File: src/rtl/regfile_writeback_arbiter_if.sv
// regfile_writeback_arbiter_if: ALU/load result handshakes and register-file write port.
interface regfile_writeback_arbiter_if;
  logic        alu_valid;
  logic        alu_ready;
  logic [4:0]  alu_rd;
  logic [31:0] alu_data;
  logic        ld_valid;
  logic        ld_ready;
  logic [4:0]  ld_rd;
  logic [31:0] ld_data;
  logic [31:0] wd;
  logic [4:0]  a3;
  logic        reg_write;
  logic [31:0] pending;
  modport master (
    output alu_valid, alu_rd, alu_data, ld_valid, ld_rd, ld_data,
    input  alu_ready, ld_ready, wd, a3, reg_write, pending
  );
  modport slave (
    input  alu_valid, alu_rd, alu_data, ld_valid, ld_rd, ld_data,
    output alu_ready, ld_ready, wd, a3, reg_write, pending
  );
endinterface

File: src/rtl/regfile_writeback_arbiter.sv
// regfile_writeback_arbiter: merges ALU and queued load results onto the register-file write port.
// Optional WB_LOAD_BYPASS_EN lets a load hit the write port directly when nothing is queued.
module regfile_writeback_arbiter #(
  parameter int DEPTH        = 4,
  parameter int STARVE_LIMIT = 4
) (
  input logic clk,
  input logic rst_n,
  input logic en,
  regfile_writeback_arbiter_if.slave bus
);
  localparam int AW = $clog2(DEPTH);
  localparam int SW = $clog2(STARVE_LIMIT + 1);
  logic [4:0]     rd_q   [DEPTH];
  logic [31:0]    data_q [DEPTH];
  logic [DEPTH-1:0] live_q;
  logic [AW-1:0]  wp, rp;
  logic [AW:0]    count;
  logic [SW-1:0]  starve;
  logic [31:0]    wd, pend;
  logic [4:0]     a3;
  logic           reg_write;
  logic empty, full, force_pop, alu_wr, ld_acc, kill_ld, bypass, push, pop;
  assign empty     = count == '0;
  assign full      = count == (AW+1)'(DEPTH);
  assign force_pop = !empty && starve == SW'(STARVE_LIMIT);
  assign bus.alu_ready = en && !force_pop;
  assign bus.ld_ready  = en && !full;
  assign alu_wr  = bus.alu_valid && bus.alu_ready && bus.alu_rd != '0;
  assign ld_acc  = bus.ld_valid && bus.ld_ready;
  // a same-cycle ALU write is younger, so it supersedes a load to the same rd
  assign kill_ld = alu_wr && bus.alu_rd == bus.ld_rd;
`ifdef WB_LOAD_BYPASS_EN
  assign bypass  = ld_acc && bus.ld_rd != '0 && empty && !alu_wr;
`else
  assign bypass  = 1'b0;
`endif
  assign push = ld_acc && bus.ld_rd != '0 && !kill_ld && !bypass;
  assign pop  = en && !empty && !alu_wr;
  always_comb begin
    pend = '0;
    for (int i = 0; i < DEPTH; i++)
      if (live_q[i]) pend[rd_q[i]] = 1'b1;
  end
  assign bus.pending   = pend;
  assign bus.wd        = wd;
  assign bus.a3        = a3;
  assign bus.reg_write = reg_write;
  always_ff @(posedge clk) begin
    if (push) begin
      rd_q[wp]   <= bus.ld_rd;
      data_q[wp] <= bus.ld_data;
    end
  end
  always_ff @(posedge clk or negedge rst_n) begin
    if (!rst_n) begin
      live_q    <= '0;
      wp        <= '0;
      rp        <= '0;
      count     <= '0;
      starve    <= '0;
      wd        <= '0;
      a3        <= '0;
      reg_write <= 1'b0;
    end else begin
      for (int i = 0; i < DEPTH; i++)
        if (alu_wr && rd_q[i] == bus.alu_rd) live_q[i] <= 1'b0;
      if (pop) begin
        live_q[rp] <= 1'b0;
        rp         <= rp + 1'b1;
      end
      if (push) begin
        live_q[wp] <= 1'b1;
        wp         <= wp + 1'b1;
      end
      count <= count + (AW+1)'(push) - (AW+1)'(pop);
      if (en) starve <= (empty || pop) ? '0 : (starve == SW'(STARVE_LIMIT) ? starve : starve + 1'b1);
      reg_write <= alu_wr || bypass || (pop && live_q[rp]);
      if (alu_wr) begin
        wd <= bus.alu_data;
        a3 <= bus.alu_rd;
      end else if (bypass) begin
        wd <= bus.ld_data;
        a3 <= bus.ld_rd;
      end else if (pop && live_q[rp]) begin
        wd <= data_q[rp];
        a3 <= rd_q[rp];
      end
    end
  end
endmodule

File: src/flat_wrapper.sv
// flat-port wrapper written by rule: the top's interface ports become plain ports
module regfile_writeback_arbiter_flat 
#(
  parameter int DEPTH        = 4,
  parameter int STARVE_LIMIT = 4
)
  (clk, rst_n, en, bus_alu_valid, bus_alu_rd, bus_alu_data, bus_ld_valid, bus_ld_rd, bus_ld_data, bus_alu_ready, bus_ld_ready, bus_wd, bus_a3, bus_reg_write, bus_pending);
  regfile_writeback_arbiter_if bus_i ();
  input logic clk;
  input logic rst_n;
  input logic en;
  input wire logic [$bits(bus_i.alu_valid)-1:0] bus_alu_valid;
  input wire logic [$bits(bus_i.alu_rd)-1:0] bus_alu_rd;
  input wire logic [$bits(bus_i.alu_data)-1:0] bus_alu_data;
  input wire logic [$bits(bus_i.ld_valid)-1:0] bus_ld_valid;
  input wire logic [$bits(bus_i.ld_rd)-1:0] bus_ld_rd;
  input wire logic [$bits(bus_i.ld_data)-1:0] bus_ld_data;
  output wire logic [$bits(bus_i.alu_ready)-1:0] bus_alu_ready;
  output wire logic [$bits(bus_i.ld_ready)-1:0] bus_ld_ready;
  output wire logic [$bits(bus_i.wd)-1:0] bus_wd;
  output wire logic [$bits(bus_i.a3)-1:0] bus_a3;
  output wire logic [$bits(bus_i.reg_write)-1:0] bus_reg_write;
  output wire logic [$bits(bus_i.pending)-1:0] bus_pending;
  assign bus_i.alu_valid = bus_alu_valid;
  assign bus_i.alu_rd = bus_alu_rd;
  assign bus_i.alu_data = bus_alu_data;
  assign bus_i.ld_valid = bus_ld_valid;
  assign bus_i.ld_rd = bus_ld_rd;
  assign bus_i.ld_data = bus_ld_data;
  assign bus_alu_ready = bus_i.alu_ready;
  assign bus_ld_ready = bus_i.ld_ready;
  assign bus_wd = bus_i.wd;
  assign bus_a3 = bus_i.a3;
  assign bus_reg_write = bus_i.reg_write;
  assign bus_pending = bus_i.pending;
  regfile_writeback_arbiter #(.DEPTH(DEPTH), .STARVE_LIMIT(STARVE_LIMIT)) u_core (.clk(clk), .rst_n(rst_n), .en(en), .bus(bus_i));
endmodule
File: config.mk
export PLATFORM = asap7
export DESIGN_NAME = regfile_writeback_arbiter_flat
export DESIGN_NICKNAME = d
export VERILOG_FILES = /design/src/rtl/regfile_writeback_arbiter_if.sv /design/src/rtl/regfile_writeback_arbiter.sv /design/src/flat_wrapper.sv
export SDC_FILE = /design/constraint.sdc
export NUM_CORES = 1
export LEC_CHECK = 0
export BUFFER_PORTS_ARGS = -buffer_cell BUFx4_ASAP7_75t_R
export CAP_MARGIN = 20
export CORE_MARGIN = 1
export CORE_UTILIZATION = 57
export CORNER = TC
export DETAILED_ROUTE_END_ITERATION = 8
export PLACE_DENSITY_LB_ADDON = 0.08
export SETUP_SLACK_MARGIN = 5.0
export SYNTH_ARGS = -nofsm -noshare
export SYNTH_HDL_FRONTEND = slang
export SYNTH_SLANG_ARGS = --single-unit
File: constraint.sdc
# times in ps, capacitances in fF
create_clock -name clk -period 445 [get_ports clk]
set_clock_uncertainty 10 [all_clocks]
set_input_delay 22.25 -clock clk [delete_from_list [all_inputs] [get_ports clk]]
set_output_delay 22.25 -clock clk [all_outputs]
set_load 1 [all_outputs]
==> results.md, run 1 <==
| Metric | Value | Unit |
|:---|:---|:---|
| Vias | 13700 | - |
| Most common library cell in the layout ignoring fill and taps | INVx1 | - |
| Classification of the worst setup path | reg -> reg | - |
| Num rows | 62 | - |
| First-pass GRT wire length | 6430 | um |
| Start point of the critical path | u_core.count[1] | - |
| Post-Place Cells | 1564 | - |
| Fraction of the yosys area taken by sequential cells | 38.5 | % |
| Number of logic stages on the critical path including buffering | 8 | - |
| Clock latency reported for the late side of the worst-skew pair | 89 | ps |
| Antenna viol nets, final | 0 | - |
| Compound-cell area share of the yosys netlist | 27.8 | % |
| Buffers & Inverters on Critical Path | 3 | - |
| Power density of the placed cells | 16300 | mW/mm^2 |
| Final instance count without filler cells | 1792 | - |
| Category of the worst setup path capture point | flip-flop | - |
| Num ports | 151 | - |
| Hold path start | bus_ld_data[6] | - |
| Library cell contributing the largest single delay on the critical path | DFFASRHQNx1 | - |
| Remaining DRCs | 0 | - |
| Worst slew margin relative to its limit | 33.4 | % |
| Data required time at the worst endpoint | 510 | ps |
| Max-cap violations | 0 | - |
| Total congestion overflow after global routing | 0 | - |
| Synthesized area per cell | 0.124 | um^2 |
| Detailed router's first-iteration violation count | 464 | - |
| Via count of the first global-routing pass | 12400 | - |
| Die X | 18.9 | um |
| Total Die Area | 358 | um^2 |
| Share of layout cells above drive strength 1 | 38.5 | % |
| Maximum number of pins on one net before global-route repair | 78 | - |
| Number of port buffers | 150 | - |
| CTS clk-pin slew, worst paths | 22 | ps |
| Post-CTS Hold Buffers | 193 | - |
| Instance count of the mapped netlist | 1312 | - |
| First drt pass iteration count | 4 | - |
| Share of synthesized cell area in and, or, nand and nor gates | 19.9 | % |
| Largest family of logic cells by synthesized area | compound AO/OA/AOI/OAI gates | - |
| HPWL after DPL | 2510 | um |
| Kind of cell adding the most delay to the critical path | buffers and inverters | - |
| Reg-to-reg critical path startpoint | u_core.count[1] | - |
| Crit-path max cell delay | 85 | ps |
| Max Fclk | 2440 | MHz |
| Area of placed instances | 179 | um^2 |
| Clock Path Buffers | 2 | - |
| Run status | finished clean | - |
| Vias/cell | 7.65 | - |
| Cells on worst reg2reg path | 8 | - |
| Final critical-path share of the clock period | 92.2 | % |
| Yosys cell types | 35 | - |
| Worst hold path type | in -> reg | - |
| Clock root buffer | BUFx4 | - |
| Routability congestion estimate | 0.616 | - |
| Total CTS buffers | 17 | - |
| Starting utilization of the core area | 57.8 | % |
| Post-layout util | 70.8 | % |
| Top flip-flop cell by instance count after synthesis | DFFHQNx1 | - |
| Clock tree from TritonCTS | built | - |
| Slew Limit Fails | 0 | - |
| Count of inserted antenna diode cells | 0 | - |
| Number of storage elements in the synthesis netlist | 200 | - |
| Xor and xnor area share after synthesis | 3.15 | % |
| Type of element launching the critical path | flip-flop | - |
| Cell area after synthesis | 163 | um^2 |
| Share of flip-flops with an asynchronous set or reset after synthesis | 26.0 | % |
| Total negative slack | 0 | ps |
| Static Leak | 164 | nW |
| Setup violation total in the final timing report | 0 | - |
| Chain of cells forming the critical path | NAND3x1, AO31x2, OR3x2, BUFx6f, NAND2x1, BUFx3, OA21x2, BUFx2 | - |
| H-tree depth reported by CTS | 4 | - |
| Routed Wire Length | 4150 | um |
| Post-CTS Setup Inserts | 0 | - |
| Final hold violations | 0 | - |
| Number of clock sinks | 200 | - |
| Total routing resource utilization after global routing | 13.9 | % |
| Total of warnings raised by yosys | 1 | - |
| Largest driver fanout on the critical path | 77 | - |
| Data arrival time of the critical path | 475 | ps |
| Net count, final | 1735 | - |
| Placeable core region | 282 | um^2 |
| Post-route design area | 200 | um^2 |
| RSZ-0062 raised after global routing | false | - |
| Actual slew at the worst max-slew pin | 213 | ps |
| DIE HEIGHT | 18.9 | um |
| Maximum vdd ir drop | 4670 | uV |
| Post-synthesis share of cell area spent on full adders, half adders and majority gates | 0.125 | % |
| Synthesis-to-layout area growth | 22.4 | % |
| Clock period minus worst slack | 410 | ps |
| Cell depth of the worst min-delay path | 5 | - |
| Average wire per cell in the routed design | 2.32 | um |
| Commonest cells after routing, fill and taps aside | 203 x INVx1, 195 x BUFx2, 151 x BUFx4 | - |
## kinds of logic (layout without fill, tap and decap cells)
family / Yosys count / in the layout
AOI/OAI and AO/OA: 408 / 408
and+or+nand+nor: 366 / 366
buffers and inverters: 304 / 609
DFF: 200 / 200
xor gates and xnor gates: 32 / 32
adders and majority gates: 1 / 1
other: 1 / 52
## where the power goes
part / internal (mW) / leakage, nW / switching, mW
combinational: 0.910 / 113 / 0.736
sequential: 1.00 / 43.4 / 0.177
clock: 0.187 / 7.60 / 0.233
total: 2.10 / 164 / 1.15
## synthesized netlist by cell type, types with 2 or more instances
library cell  number  share of area, %
NAND3x1            3              0.29
BUFx2             85               3.8
OAI21x1            2              0.14
OA211x2           47               3.4
BUFx4f             3              0.21
OR2x2              3              0.16
AO31x2             4              0.57
DFFHQNx1         148                26
OA21x2           142               8.9
AO32x1             3              0.21
BUFx6f             8              0.71
NOR2x1            44               2.4
AO22x1            32               2.6
OR4x1              2              0.13
OR3x1            109               5.8
AO21x1           110               5.9
AND5x1             2              0.14
NAND2x1           57               3.1
AO221x1           64               5.7
XNOR2x2           11               1.1
DFFASRHQNx1       52                12
OR5x1              2              0.14
AOI221x1           2              0.25
BUFx3              5              0.27
AND2x2             6              0.32
AND4x1             3              0.19
INVx1            203               5.4
AND3x1           133               7.1
XOR2x2            21               2.1
## area by class of cell
class	count	area, um^2
tap	124	3.62
inverter	203	8.88
fill	1466	82.4
multi-input combinational	807	83.2
sequential	200	62.9
tie	52	2.27
clock inverter	14	2.90
clock buffer	18	3.48
timing repair buffer	374	32.4
## path summary, 6_finish.rpt
path,endpoint,slack [ps]
setup / recovery,u_core.data_q[1][21],35
hold / removal,u_core.data_q[1][6],2
setup reg to reg,u_core.data_q[1][21],35
hold reg to reg,u_core.live_q[1],47
max in group asynchronous,u_core.bus.a3[1],367
min in group asynchronous,u_core.bus.wd[19],14
## flip-flops by register name, summed over array words and instances, names as in the netlist
signal	cells
u_core.bus.a3	5
u_core.wp	2
u_core.rp	2
u_core.bus.reg_write	1
u_core.data_q	128
u_core.rd_q	20
u_core.count	3
u_core.starve	3
u_core.live_q	4
u_core.bus.wd	32
## worst register-to-register path, stage delays in order (launching register included)
cell         delay, ps
DFFASRHQNx1         85
NAND3x1             34
AO31x2              32
OR3x2               37
BUFx6f              48
NAND2x1             49
BUFx3               50
OA21x2              37
BUFx2               17
## metal layers
layer | GRT usage [%] | part of all wire [%] | wire length, um | up-vias
M7 | 0 | 0 | 0 | -
M6 | 0 | 0 | 0 | 0
M5 | 2.43 | 2.4 | 100 | 0
M4 | 3.01 | 12 | 513 | 118
M3 | 29.3 | 50 | 2080 | 1088
M2 | 32.7 | 35 | 1460 | 7336
M1 | - | - | - | 5174
## per-stage QoR
step | power (mW) | worst slack, ps | hold slack [ps]
5_1_grt | 3.34 | 24.6 | 0.244
3_3_place_gp | 2.78 | 54.8 | 41.4
3_5_place_dp | 2.79 | 48.1 | 40.3
4_1_cts | 3.23 | 41.3 | 0.00484
6_report | 3.25 | 34.6 | 2.18
2_1_floorplan | 2.49 | 66.5 | -8.91
No activity file was read; power rests on OpenSTA's default activity.
==> run 2: changes to the inputs <==
==> constraint.sdc (replaced) <==
# times in ps, capacitances in fF
create_clock -name clk -period 445 [get_ports clk]
set_clock_uncertainty 10 [all_clocks]
set_input_delay 44.5 -clock clk [delete_from_list [all_inputs] [get_ports clk]]
set_output_delay 44.5 -clock clk [all_outputs]
set_load 1 [all_outputs]
==> run 2 against run 1 <==
Compared with the run above:
- clock power decreased by 4.8%
- combinational power is essentially flat
- worst hold slack improved by 1.3 ps
- largest cell class unchanged
- cell count decreased by 5.7%
- register-to-register slack about the same
==> results.md, run 2 (same netlist as run 1, synthesis figures left out) <==
| Metric | Value | Unit | Delta |
|:---|:---|:---|:---|
| DIE HEIGHT | 18.9 | um | unchanged |
| Vias | 13200 | - | was 13700 |
| Combinational power share | 50.5 | % | was 50.7% |
| Worst hold path type | in -> reg | - | unchanged |
| Final WS setup | 22.9 | ps | was 34.6 ps |
| Int Power | 2.08 | mW | was 2.10 mW |
| Static Leak | 156 | nW | was 164 nW |
| Power density of the placed cells | 16700 | mW/mm^2 | was 16300 mW/mm^2 |
| Starting utilization of the core area | 57.8 | % | unchanged |
| Clock Path Buffers | 2 | - | unchanged |
| Slew Limit Fails | 0 | - | unchanged |
| Placeable core region | 282 | um^2 | unchanged |
| Max Fclk | 2370 | MHz | was 2440 MHz |
| Post-CTS Setup Inserts | 0 | - | unchanged |
| Clock period minus worst slack | 422 | ps | was 410 ps |
| Largest driver fanout on the critical path | 37 | - | was 77 |
| Clock tree from TritonCTS | built | - | unchanged |
| Total Die Area | 358 | um^2 | unchanged |
| H-tree depth reported by CTS | 4 | - | unchanged |
| Total negative slack | 0 | ps | unchanged |
| Antenna viol nets, final | 0 | - | unchanged |
| Data required time at the worst endpoint | 391 | ps | was 510 ps |
| Clock latency reported for the late side of the worst-skew pair | 92 | ps | was 89 ps |
| Library cell contributing the largest single delay on the critical path | DFFASRHQNx1 | - | unchanged |
| Count of inserted antenna diode cells | 0 | - | unchanged |
| Routed Wire Length | 4060 | um | was 4150 um |
| Post-CTS Hold Buffers | 80 | - | was 193 |
| HPWL after DPL | 2520 | um | was 2510 um |
| Data arrival time of the critical path | 368 | ps | was 475 ps |
| End of the worst register-to-register path | u_core.bus.wd[25] | - | was u_core.data_q[1][21] |
| Net count, final | 1632 | - | was 1735 |
| Flop pwr share | 37.0 | % | was 36.4% |
| Max-cap violations | 0 | - | unchanged |
| Type of element launching the critical path | flip-flop | - | unchanged |
| Setup violation total in the final timing report | 0 | - | unchanged |
| Run status | finished clean | - | unchanged |
| Maximum number of pins on one net before global-route repair | 77 | - | was 78 |
| Detailed router's first-iteration violation count | 363 | - | was 464 |
| Worst slew margin relative to its limit | 41.3 | % | was 33.4% |
| Total CTS buffers | 17 | - | unchanged |
| Num rows | 62 | - | unchanged |
| Share of total power consumed by net switching | 35.0 | % | was 35.3% |
| Num ports | 151 | - | unchanged |
| Total routing resource utilization after global routing | 13.5 | % | was 13.9% |
| RSZ-0062 raised after global routing | false | - | unchanged |
| Worst setup slack before clock tree synthesis | 44.3 | ps | was 48.1 ps |
| Area of placed instances | 179 | um^2 | about the same |
| Final critical-path share of the clock period | 94.8 | % | was 92.2% |
| Number of port buffers | 150 | - | unchanged |
| Post-route design area | 192 | um^2 | was 200 um^2 |
| Sum of internal, switching and leakage power | 3.20 | mW | was 3.25 mW |
| Category of the worst setup path capture point | output pin | - | was flip-flop |
| Remaining DRCs | 0 | - | unchanged |
| Post-Place Cells | 1563 | - | was 1564 |
| Number of clock sinks | 200 | - | unchanged |
| Reg-to-reg critical path startpoint | u_core.count[1] | - | unchanged |
| First-pass GRT wire length | 6220 | um | was 6430 um |
| Cells on worst reg2reg path | 8 | - | unchanged |
| Setup slack of the worst register-to-register path | 34 | ps | was 35 ps |
| CTS clk-pin slew, worst paths | 21 | ps | was 22 ps |
| Hold path start | bus_ld_data[19] | - | was bus_ld_data[6] |
| Chain of cells forming the critical path | NAND3x1, AO31x2, INVx1, BUFx3, BUFx4 | - | was NAND3x1, AO31x2, OR3x2, BUFx6f, NAND2x1, BUFx3, OA21x2, BUFx2 |
| Net switching power | 1.12 | mW | was 1.15 mW |
| Commonest cells after routing, fill and taps aside | 203 x INVx1, 151 x BUFx4, 148 x DFFHQNx1 | - | was 203 x INVx1, 195 x BUFx2, 151 x BUFx4 |
| Synthesis-to-layout area growth | 17.4 | % | was 22.4% |
| Worst hold path endpoint | u_core.data_q[2][19] | - | was u_core.data_q[1][6] |
| Total congestion overflow after global routing | 0 | - | unchanged |
| First drt pass iteration count | 4 | - | unchanged |
| Final hold violations | 0 | - | unchanged |
| Routability congestion estimate | 0.610 | - | was 0.616 |
| Crit-path max cell delay | 87 | ps | was 85 ps |
| Die X | 18.9 | um | unchanged |
| Classification of the worst setup path | reg -> out | - | was reg -> reg |
| Share of layout cells above drive strength 1 | 34.4 | % | was 38.5% |
| Actual slew at the worst max-slew pin | 188 | ps | was 213 ps |
| Register containing the most flip-flops in the final layout | u_core.data_q | - | unchanged |
| Vias/cell | 7.82 | - | was 7.65 |
| Clock root buffer | BUFx4 | - | unchanged |
| Final instance count without filler cells | 1689 | - | was 1792 |
| Via count of the first global-routing pass | 11900 | - | was 12400 |
| Average wire per cell in the routed design | 2.40 | um | was 2.32 um |
| Largest registers in the final layout | u_core.data_q x128, u_core.bus.wd x32, u_core.rd_q x20 | - | unchanged |
| Maximum vdd ir drop | 5090 | uV | was 4670 uV |
| Cell depth of the worst min-delay path | 4 | - | was 5 |
| Max FFs per register | 128 | - | unchanged |
| Most common library cell in the layout ignoring fill and taps | INVx1 | - | unchanged |
| Clock Power Share | 12.5 | % | was 12.9% |
-- run 2: cell type report --
type | count | area (um^2)
Timing Repair Buffer | 271 | 24.9
Fill cell | 1544 | 90.5
Tie cell | 52 | 2.27
Clock inverter | 14 | 2.20
Sequential cell | 200 | 62.9
Tap cell | 124 | 3.62
Clock buffer | 18 | 3.57
Inverter | 203 | 8.88
Multi-Input combinational cell | 807 | 83.2
-- run 2: per-stage QoR --
step	hold WS, ps	utilization [%]
after floorplan	13.3	-
after global placement	46.6	63.4
after detailed placement	47.0	63.4
after CTS	2.80	67.5
after global routing	0.0454	67.9
final	3.45	67.9
-- run 2: layer usage --
metal	GRT usage (%)	vias up	wire length [um]
M1	-	4968	-
M2	31.3	7038	1430
M3	28.2	1056	2000
M4	2.91	149	501
M5	3.23	0	127
M6	0	0	0
M7	0	-	0
-- run 2: worst max path at each step --
stage	start	end
global placement	bus_alu_rd[4]	u_core.count[2]
detailed placement	bus_alu_rd[4]	u_core.count[2]
finish	u_core.count[1]	bus_alu_ready
global route	u_core.count[1]	bus_alu_ready
floorplan	bus_alu_rd[2]	u_core.count[2]
CTS	u_core.count[1]	bus_alu_ready
-- run 2: power groups by stage --
| stage | clock [mW] | combinational [mW] | sequential (mW) |
|---|---|---|---|
| 2_1_floorplan | 0 | 1.32 | 1.17 |
| 3_3_place_gp | 0 | 1.58 | 1.20 |
| 3_5_place_dp | 0 | 1.59 | 1.21 |
| 4_1_cts | 0.401 | 1.61 | 1.18 |
| 5_1_grt | 0.413 | 1.69 | 1.20 |
| 6_report | 0.400 | 1.62 | 1.19 |
-- run 2: critical path: cells and delay by family, from the launching register on --
family	cells	cell delay, ps
buffers and inverters	3	108
flip-flops	1	87
AND/OR/NAND/NOR	1	45
AO/OA/AOI/OAI	1	35
==> run 3: changes to the inputs <==
CTS_CLUSTER_SIZE = 28   (was unset)
REMOVE_ABC_BUFFERS = 1   (was unset)
SKIP_LAST_GASP = 1   (was unset)
==> run 3 against run 2 <==
Compared with the run above:
- sequential power is essentially flat
- global-route usage is 0.15 points lower
- highest routed layer unchanged
- critical path type unchanged
- register-to-register slack gained 26 ps
- largest power group unchanged
- critical endpoint unchanged
- core utilization about the same
- combinational power barely moved
==> results.md, run 3 (same netlist as run 1, synthesis figures left out) <==
| Metric | Value | Unit | Delta |
|:---|:---|:---|:---|
| Run status | finished clean | - | unchanged |
| Post-CTS Hold Buffers | 79 | - | was 80 |
| First drt pass iteration count | 4 | - | unchanged |
| Register containing the most flip-flops in the final layout | u_core.data_q | - | unchanged |
| Data required time at the worst endpoint | 391 | ps | about the same |
| Total Die Area | 358 | um^2 | unchanged |
| Count of inserted antenna diode cells | 0 | - | unchanged |
| Vias/cell | 7.95 | - | was 7.82 |
| Clock tree from TritonCTS | built | - | unchanged |
| Combinational power share | 50.0 | % | was 50.5% |
| Actual slew at the worst max-slew pin | 257 | ps | was 188 ps |
| Type of element launching the critical path | flip-flop | - | unchanged |
| Net switching power | 1.12 | mW | about the same |
| Die X | 18.9 | um | unchanged |
| Filler Cells Inserted | 1538 | - | was 1544 |
| Share of layout cells above drive strength 1 | 34.0 | % | was 34.4% |
| Cell depth of the worst min-delay path | 4 | - | unchanged |
| Post-CTS Setup Inserts | 0 | - | unchanged |
| Post-layout util | 67.9 | % | about the same |
| Total area of multi-input combinational cells | 83.2 | um^2 | unchanged |
| Clock root buffer | BUFx4 | - | unchanged |
| Largest registers in the final layout | u_core.data_q x128, u_core.bus.wd x32, u_core.rd_q x20 | - | unchanged |
| Worst hold path type | in -> reg | - | unchanged |
| Number of clock sinks | 200 | - | unchanged |
| Routability congestion estimate | 0.619 | - | was 0.610 |
| RSZ-0062 raised after global routing | false | - | unchanged |
| Worst setup slack before clock tree synthesis | 46.8 | ps | was 44.3 ps |
| Remaining DRCs | 0 | - | unchanged |
| Setup slack of the worst register-to-register path | 60 | ps | was 34 ps |
| Vias | 13300 | - | was 13200 |
| Final WS setup | 43.2 | ps | was 22.9 ps |
| Placeable core region | 282 | um^2 | unchanged |
| Storage cell area | 62.9 | um^2 | unchanged |
| Starting utilization of the core area | 57.8 | % | unchanged |
| Num ports | 151 | - | unchanged |
| Post_cts resized | 0 | - |  |
| Final critical-path share of the clock period | 90.3 | % | was 94.8% |
| Clock Path Buffers | 2 | - | unchanged |
| Num rows | 62 | - | unchanged |
| Most common library cell in the layout ignoring fill and taps | INVx1 | - | unchanged |
| Classification of the worst setup path | reg -> out | - | unchanged |
| Total routing resource utilization after global routing | 13.3 | % | was 13.5% |
| Power density of the placed cells | 16900 | mW/mm^2 | was 16700 mW/mm^2 |
| DIE HEIGHT | 18.9 | um | unchanged |
| HPWL after DPL | 2480 | um | was 2520 um |
| Antenna viol nets, final | 0 | - | unchanged |
| Synthesis-to-layout area growth | 17.5 | % | was 17.4% |
| Clock Power Share | 13.5 | % | was 12.5% |
| Worst slew margin relative to its limit | 19.6 | % | was 41.3% |
| First-pass GRT wire length | 6180 | um | was 6220 um |
| Post-Place Cells | 1566 | - | was 1563 |
| Data arrival time of the critical path | 347 | ps | was 368 ps |
| Max FFs per register | 128 | - | unchanged |
| Final instance count without filler cells | 1678 | - | was 1689 |
| Max-cap violations | 0 | - | unchanged |
| Detailed router's first-iteration violation count | 428 | - | was 363 |
| Total congestion overflow after global routing | 0 | - | unchanged |
| Total negative slack | 0 | ps | unchanged |
| Setup violation total in the final timing report | 0 | - | unchanged |
| Maximum vdd ir drop | 5030 | uV | was 5090 uV |
| Net count, final | 1621 | - | was 1632 |
| Share of total power consumed by net switching | 34.7 | % | was 35.0% |
| Category of the worst setup path capture point | output pin | - | unchanged |
| Slew Limit Fails | 0 | - | unchanged |
| Via count of the first global-routing pass | 11900 | - | about the same |
| H-tree depth reported by CTS | 4 | - | unchanged |
| Number of port buffers | 150 | - | unchanged |
| CTS clk-pin slew, worst paths | 24 | ps | was 21 ps |
| Total CTS buffers | 17 | - | unchanged |
| Largest driver fanout on the critical path | 37 | - | unchanged |
| Final hold violations | 0 | - | unchanged |
| Flop pwr share | 36.5 | % | was 37.0% |
| Routed Wire Length | 4010 | um | was 4060 um |
| Cells on worst reg2reg path | 8 | - | unchanged |
| Maximum number of pins on one net before global-route repair | 76 | - | was 77 |
| Clock latency reported for the late side of the worst-skew pair | 87 | ps | was 92 ps |
| Static Leak | 156 | nW | about the same |
| Max Fclk | 2490 | MHz | was 2370 MHz |
| Clock period minus worst slack | 402 | ps | was 422 ps |
| Commonest cells after routing, fill and taps aside | 203 x INVx1, 151 x BUFx4, 148 x DFFHQNx1 | - | unchanged |
| Average wire per cell in the routed design | 2.39 | um | was 2.40 um |
| Int Power | 2.11 | mW | was 2.08 mW |
==> run 3: changes by cell type in the layout (fill, tap and decap cells not counted) <==
cell,previous run,this run
BUFx10,18,17
BUFx3,23,24
CKINVDCx5p33,3,1
INVx4,1,0
CKINVDCx8,0,3
BUFx2,93,81
BUFx24,0,1
BUFx8,1,0
INVx5,2,3
INVx3,5,1
CKINVDCx10,0,1
BUFx6f,3,6
==> run 3: final timing paths <==
| check | from | to |
|---|---|---|
| worst max register to register | u_core.count[1] | u_core.bus.wd[7] |
| max in group asynchronous | rst_n | u_core.bus.wd[21] |
| min in group asynchronous | rst_n | u_core.bus.wd[5] |
| worst max-delay path | u_core.count[1] | bus_alu_ready |
| worst min register to register | u_core.live_q[1] | u_core.live_q[1] |
| worst min-delay path | bus_ld_data[12] | u_core.data_q[2][12] |
==> run 3: worst max-delay path, stage by stage (launching register included) <==
cell and delay (ps):
DFFASRHQNx1 86, NAND3x1 46, AO31x2 36, INVx1 14
BUFx6f 33, BUFx4 39
==> run 3: power groups by stage <==
stage | clock (mW) | combinational, mW | sequential, mW
floorplan | 0 | 1.18 | 1.23
global placement | 0 | 1.58 | 1.20
detailed placement | 0 | 1.59 | 1.20
CTS | 0.438 | 1.61 | 1.18
global route | 0.452 | 1.69 | 1.20
finish | 0.438 | 1.62 | 1.18
==> run 3: per-layer routing <==
layer  routed length [um]  global-route usage (%)
M2                   1460                    32.5
M5                     94                    2.44
M4                    521                    3.10
M6                      0                       0
M3                   1930                    27.0
M7                      0                       0
==> run 3: layout make-up <==
| cell class | instances | share of cell area (%) |
|---|---|---|
| repair buffers | 260 | 12.6 |
| clock buffers | 20 | 2.13 |
| flip-flops and latches | 200 | 32.8 |
| multi-input cells | 807 | 43.4 |
| clock inverters | 12 | 1.35 |
| tie cells | 52 | 1.19 |
| well taps | 124 | 1.89 |
| inverters | 203 | 4.63 |
==> run 3: metrics by stage <==
stage                     hold slack [ps]  power [mW]  instance area [um^2]
final                                2.46        3.23                   192
after CTS                           0.512        3.23                   192
after floorplan                      13.3        2.40                   157
after global routing                0.569        3.34                   192
after global placement               47.0        2.78                   179
after detailed placement             47.4        2.79                   179
